File: config.mk
export PLATFORM = asap7
export DESIGN_NAME = divider_mips_flat
export DESIGN_NICKNAME = d
export VERILOG_FILES = /design/src/rtl/divider_mips_if.sv /design/src/rtl/divider_mips.sv /design/src/flat_wrapper.sv
export SDC_FILE = /design/constraint.sdc
export NUM_CORES = 1
export LEC_CHECK = 0
export BUFFER_PORTS_ARGS = -buffer_cell BUFx2_ASAP7_75t_R
export CAP_MARGIN = 30
export CORE_ASPECT_RATIO = 0.75
export CORE_UTILIZATION = 40
export CORNER = TC
export CTS_BUF_LIST = BUFx4_ASAP7_75t_R BUFx8_ASAP7_75t_R
export CTS_CLUSTER_DIAMETER = 8
export DETAILED_ROUTE_END_ITERATION = 10
export GPL_TIMING_DRIVEN = 0
export PLACE_DENSITY = 0.64
export SYNTH_ARGS = -nofsm -noshare
export SYNTH_HDL_FRONTEND = slang
export SYNTH_SLANG_ARGS = --single-unit
File: constraint.sdc
# times in ps, capacitances in fF
create_clock -name clk -period 950 [get_ports clk]
set_input_delay 237.5 -clock clk [delete_from_list [all_inputs] [get_ports clk]]
set_output_delay 237.5 -clock clk [all_outputs]
set_load 5 [all_outputs]
File: src/rtl/divider_mips_if.sv
// Operand/result bundle for the sequential MIPS divider.
interface divider_mips_if #(
  parameter int unsigned WIDTH = 16
);
  logic                 start;
  logic [2*WIDTH-1:0]   dividend;
  logic [WIDTH-1:0]     divisor;
  logic [WIDTH-1:0]     quotient;
  logic [WIDTH-1:0]     remainder;
  logic                 validity;
  logic                 busy;
  logic                 div_by_zero;
  logic                 overflow;

  modport master (
    output start, dividend, divisor,
    input  quotient, remainder, validity, busy, div_by_zero, overflow
  );

  modport slave (
    input  start, dividend, divisor,
    output quotient, remainder, validity, busy, div_by_zero, overflow
  );
endinterface

File: src/rtl/divider_mips.sv
// Unsigned 2W-by-W restoring divider, one quotient bit per clock, with
// up-front divide-by-zero and quotient-overflow detection.
module divider_mips #(
  parameter int unsigned WIDTH = 16
) (
  input logic           clk,
  input logic           rst_n,
  divider_mips_if.slave bus
);

  localparam int unsigned CntW = $clog2(WIDTH);

  typedef enum logic [1:0] {StIdle, StRun, StDone} state_e;

  state_e            state_q;
  // Partial remainder kept at W bits: it stays below the divisor, so the
  // extra borrow bit lives only in the trial subtraction below.
  logic [WIDTH-1:0]  p_q;
  logic [WIDTH-1:0]  q_q;
  logic [WIDTH-1:0]  dvsr_q;
  logic [CntW-1:0]   cnt_q;
  logic [WIDTH-1:0]  quot_q;
  logic [WIDTH-1:0]  rem_q;
  logic              valid_q;
  logic              busy_q;
  logic              dbz_q;
  logic              ovf_q;

  logic [WIDTH:0]    s;
  logic [WIDTH-1:0]  diff;
  logic              t_ok;
  logic [WIDTH-1:0]  p_next;
  logic [WIDTH-1:0]  q_next;

  always_comb begin
    s      = {p_q, q_q[WIDTH-1]};
    t_ok   = (s >= {1'b0, dvsr_q});
    // True difference is below the divisor, so the low W bits are exact.
    diff   = s[WIDTH-1:0] - dvsr_q;
    p_next = t_ok ? diff : s[WIDTH-1:0];
    q_next = {q_q[WIDTH-2:0], t_ok};
  end

  always_ff @(posedge clk or negedge rst_n) begin
    if (!rst_n) begin
      state_q <= StIdle;
      p_q     <= '0;
      q_q     <= '0;
      dvsr_q  <= '0;
      cnt_q   <= '0;
      quot_q  <= '0;
      rem_q   <= '0;
      valid_q <= 1'b0;
      busy_q  <= 1'b0;
      dbz_q   <= 1'b0;
      ovf_q   <= 1'b0;
    end else begin
      case (state_q)
        StIdle: begin
          if (bus.start) begin
            dvsr_q <= bus.divisor;
            cnt_q  <= '0;
            busy_q <= 1'b1;
            if (bus.divisor == '0 || bus.dividend[2*WIDTH-1:WIDTH] >= bus.divisor) begin
              dbz_q   <= (bus.divisor == '0);
              ovf_q   <= (bus.divisor != '0);
              quot_q  <= '1;
              rem_q   <= bus.dividend[WIDTH-1:0];
              valid_q <= 1'b1;
              state_q <= StDone;
            end else begin
              dbz_q   <= 1'b0;
              ovf_q   <= 1'b0;
              p_q     <= bus.dividend[2*WIDTH-1:WIDTH];
              q_q     <= bus.dividend[WIDTH-1:0];
              state_q <= StRun;
            end
          end
        end
        StRun: begin
          p_q   <= p_next;
          q_q   <= q_next;
          cnt_q <= cnt_q + 1'b1;
          if (cnt_q == CntW'(WIDTH - 1)) begin
            quot_q  <= q_next;
            rem_q   <= p_next;
            valid_q <= 1'b1;
            state_q <= StDone;
          end
        end
        StDone: begin
          valid_q <= 1'b0;
          busy_q  <= 1'b0;
          state_q <= StIdle;
        end
        default: state_q <= StIdle;
      endcase
    end
  end

  assign bus.quotient    = quot_q;
  assign bus.remainder   = rem_q;
  assign bus.validity    = valid_q;
  assign bus.busy        = busy_q;
  assign bus.div_by_zero = dbz_q;
  assign bus.overflow    = ovf_q;

endmodule
File: src/flat_wrapper.sv
// flat-port wrapper written by rule: the top's interface ports become plain ports
module divider_mips_flat 
#(
  parameter int unsigned WIDTH = 16
)
  (clk, rst_n, bus_start, bus_dividend, bus_divisor, bus_quotient, bus_remainder, bus_validity, bus_busy, bus_div_by_zero, bus_overflow);
  divider_mips_if #(.WIDTH(WIDTH)) bus_i ();
  input logic clk;
  input logic rst_n;
  input wire logic [$bits(bus_i.start)-1:0] bus_start;
  input wire logic [$bits(bus_i.dividend)-1:0] bus_dividend;
  input wire logic [$bits(bus_i.divisor)-1:0] bus_divisor;
  output wire logic [$bits(bus_i.quotient)-1:0] bus_quotient;
  output wire logic [$bits(bus_i.remainder)-1:0] bus_remainder;
  output wire logic [$bits(bus_i.validity)-1:0] bus_validity;
  output wire logic [$bits(bus_i.busy)-1:0] bus_busy;
  output wire logic [$bits(bus_i.div_by_zero)-1:0] bus_div_by_zero;
  output wire logic [$bits(bus_i.overflow)-1:0] bus_overflow;
  assign bus_i.start = bus_start;
  assign bus_i.dividend = bus_dividend;
  assign bus_i.divisor = bus_divisor;
  assign bus_quotient = bus_i.quotient;
  assign bus_remainder = bus_i.remainder;
  assign bus_validity = bus_i.validity;
  assign bus_busy = bus_i.busy;
  assign bus_div_by_zero = bus_i.div_by_zero;
  assign bus_overflow = bus_i.overflow;
  divider_mips #(.WIDTH(WIDTH)) u_core (.clk(clk), .rst_n(rst_n), .bus(bus_i));
endmodule
==> summary.md <==
| Metric | Value |
|---|---|
| Outcome | completed |
| Die height | between 15 and 20 um |
| Clk_skew | between 6 and 7 ps |
| Hold path start | u_core.bus.remainder[2]$_DFFE_PN0P_ |
| WL final | 2360 um |
| Vias in the first global route | between 6000 and 7000 |
| Routed via count | 7241 |
| Initial DRT Pass Iterations | 4 |
| Clk root buf | BUFx4 |
| Final-report setup violation count | 0 |
| Syn Area/Cell | 0.136 um^2 |
| WP data arrival | 588 ps |
| Seq/Total Area, Yosys | 0.372 |
| I/O Buffers | 86 |
| Worst setup path startpoint | bus_dividend[27] |
| Post-synth top cells | DFFASRHQNx1, INVx1, AO21x1 |
| Placed cell area | 105 um^2 |
| ANT nets after route | 0 |
| Warnings, synthesis | 1 |
| Post-synth top flop | DFFASRHQNx1 |
| Ranking of synthesized cells by area | DFFASRHQNx1, AO21x1, AOI21x1, INVx1, NAND2x1 |
| Setup bufs post-CTS | 0 |
| Maximum clock frequency | 1.85 GHz |
| PwrDens | slightly below 9000 nW/um^2 |
| Setup TNS | 0 ps |
| Worst setup margin | approximately 400 ps |
| Post-synthesis cell count | 674 |
| Final worst path period need | 541 ps |
| R2R cell count | 10 |
| CP required | approximately 1000 ps |
| Max-slew headroom | 0.607 |
| Max VDD drop | approximately 1.8 mV |
| DIE AREA | 294 um^2 |
| Most common cell in the netlist | DFFASRHQNx1 |
| Routability cong. | 0.587 |
| Worst-Skew Late Latency | 69 ps |
| Final hold vios | 0 |
| Core Util, Final | 0.475 |
| Pre-CTS WS | 344 ps |
| Remaining global-route overflow | 0 |
| Drt drc | 0 |
| Final worst path period share | 0.569 |
| Crit Path Class | input pin to flop |
| TritonCTS clock tree | done |
| Vias per inst | 7.52 |
| Clock Sinks | 90 |
| Synth top area share | 0.372 |
| Placed cell count | 947 |
| Post-route insts no fill | approximately 960 |
| Hold_buf cts | 0 |
| Worst-margin pin slew | approximately 130 ps |
| Yosys reg bits | 90 |
| Worst reg2reg path startpoint | u_core.p_q[3]$_DFFE_PN0P_ |
| Cell area after synthesis | 91.6 um^2 |
| Crit-path max FO | 10 |
| Flop-to-flop setup slack | 535 ps |
| First-pass GRT wire length | 3540 um |
| Die Wd | 19.5 um |
| Worst-path clk slew | 32 ps |
| Unrepaired setup endpoints after global routing | false |
| Cts repair resizes | 0 |
| Average wire per standard cell | 2.45 um |
| Core ar. | 226 um^2 |
| Num rows | 48 |
| H-tree levels | 3 |
| Slew Limit Fails | 0 |
| CP endpoint | u_core.p_q[11]$_DFFE_PN0P_ |
| All-Layer GR Usage | 0.0966 |
| Cell taking the most area after synthesis | DFFASRHQNx1 |
| Final #Nets | 914 |
| CTS Buf Count | 9 |
| Setup crit start kind | input pin |
| Initial Utilization | 0.405 |
| Reg2reg end | u_core.bus.remainder[9]$_DFFE_PN0P_ |
| Post-synthesis async set-or-reset flop share | 1.00 |
| DP Wirelength | 1870 um |
| HP Class | flop to flop |
| IO Pins | 87 |
| Post-route cell area | 107 um^2 |
| Max-capacitance violation count | 0 |
| Share of layout cells above drive strength 1 | 0.349 |
| Largest net degree at the start of global routing | 37 |
| Leak | 72.4 nW |
| Clock Path Buffers | 2 |
| Drt initial violations | 189 |
| Area growth from synthesis to layout | 17.1% |
| Cell variety after synth | 41 |
| Crit end category | flop |
| Ant diodes | 0 |
[flip-flops by register name, indices dropped and copies added (netlist names)]
| register | count |
|---|---|
| u_core.bus.busy | 1 |
| u_core.bus.div_by_zero | 1 |
| u_core.bus.overflow | 1 |
| u_core.bus.quotient | 16 |
| u_core.bus.remainder | 16 |
| u_core.bus.validity | 1 |
| u_core.cnt_q | 4 |
| u_core.dvsr_q | 16 |
| u_core.p_q | 16 |
| u_core.q_q | 16 |
| u_core.state_q | 2 |
[power breakdown]
group | switching, mW | internal, mW | leakage [nW]
combinational | 0.341 | 0.301 | 53.9
clock | 0.0446 | 0.0244 | 2.01
sequential | 0.0534 | 0.196 | 16.6
total | 0.439 | 0.521 | 72.4
[critical path, cell delays in order]
cell and delay (ps):
BUFx2 23, XNOR2x1 25, OA211x2 32, INVx2 9, OR4x1 37, AO21x1 39, NAND2x2 22, AOI221x1 52
BUFx3 51, OA31x2 36, AOI22x1 15
[how the worst min path moves through the flow]
| stage | slack, ps | cells after the start | endpoint |
|---|---|---|---|
| 3_3_place_gp | 57 | 1 | u_core.bus.remainder[4]$_DFFE_PN0P_ |
| 4_1_cts | 56 | 1 | u_core.bus.remainder[2]$_DFFE_PN0P_ |
| 6_report | 57 | 1 | u_core.bus.remainder[2]$_DFFE_PN0P_ |
| 3_5_place_dp | 57 | 1 | u_core.bus.remainder[2]$_DFFE_PN0P_ |
| 5_1_grt | 57 | 1 | u_core.bus.remainder[2]$_DFFE_PN0P_ |
| 2_1_floorplan | 55 | 1 | u_core.bus.remainder[11]$_DFFE_PN0P_ |
[layer usage]
metal  wire (um)  GRT usage  vias up
M1             -          -     2582
M2          1010      0.261     4110
M3          1010      0.165      495
M4           282     0.0267       54
M5            62     0.0228        0
M6             0          0        0
M7             0          0        -
[cell usage in the layout, fill, tap and decap left out, types with 8 or more instances in the layout]
| master | instances |
|---|---|
| AND2x2 | 40 |
| BUFx3 | 13 |
| AO221x1 | 12 |
| AND3x1 | 24 |
| OR3x1 | 15 |
| OR2x2 | 10 |
| OA21x2 | 28 |
| AO22x1 | 8 |
| XNOR2x2 | 20 |
| BUFx2 | 102 |
| OA211x2 | 26 |
| OAI21x1 | 12 |
| OA22x2 | 14 |
| AOI21x1 | 38 |
| TIEHIx1 | 90 |
| NAND2x1 | 44 |
| XNOR2x1 | 9 |
| NOR2x1 | 25 |
| BUFx4 | 9 |
| DFFASRHQNx1 | 90 |
| AO21x1 | 76 |
| AOI22x1 | 9 |
| INVx1 | 88 |
[per-stage QoR]
step	hold WS, ps	power [mW]
2_1_floorplan	55.2	0.789
3_3_place_gp	57.2	0.887
3_5_place_dp	57.2	0.891
4_1_cts	56.4	0.959
5_1_grt	57.3	0.994
6_report	56.5	0.960
[final cells by class]
type	instances	area [um^2]
timing repair buffer	88	6.93
fill	1243	119
tap	96	2.80
clock inverter	6	0.991
tie	90	3.94
sequential	90	34.1
inverter	91	4.02
buffer	36	3.28
clock buffer	10	1.09
multi-input combinational	456	50.2
[cell families after synthesis]
kind of cell / Yosys count / share of synthesized area
AOI/OAI and AO/OA: 237 / 0.299
and+or+nand+nor: 177 / 0.175
buffers and inverters: 127 / 0.0797
DFF: 90 / 0.372
xor gates and xnor gates: 35 / 0.0627
adders and majority gates: 7 / 0.0108
other: 1 / 0.000477
(Power assumes the default switching activity.)
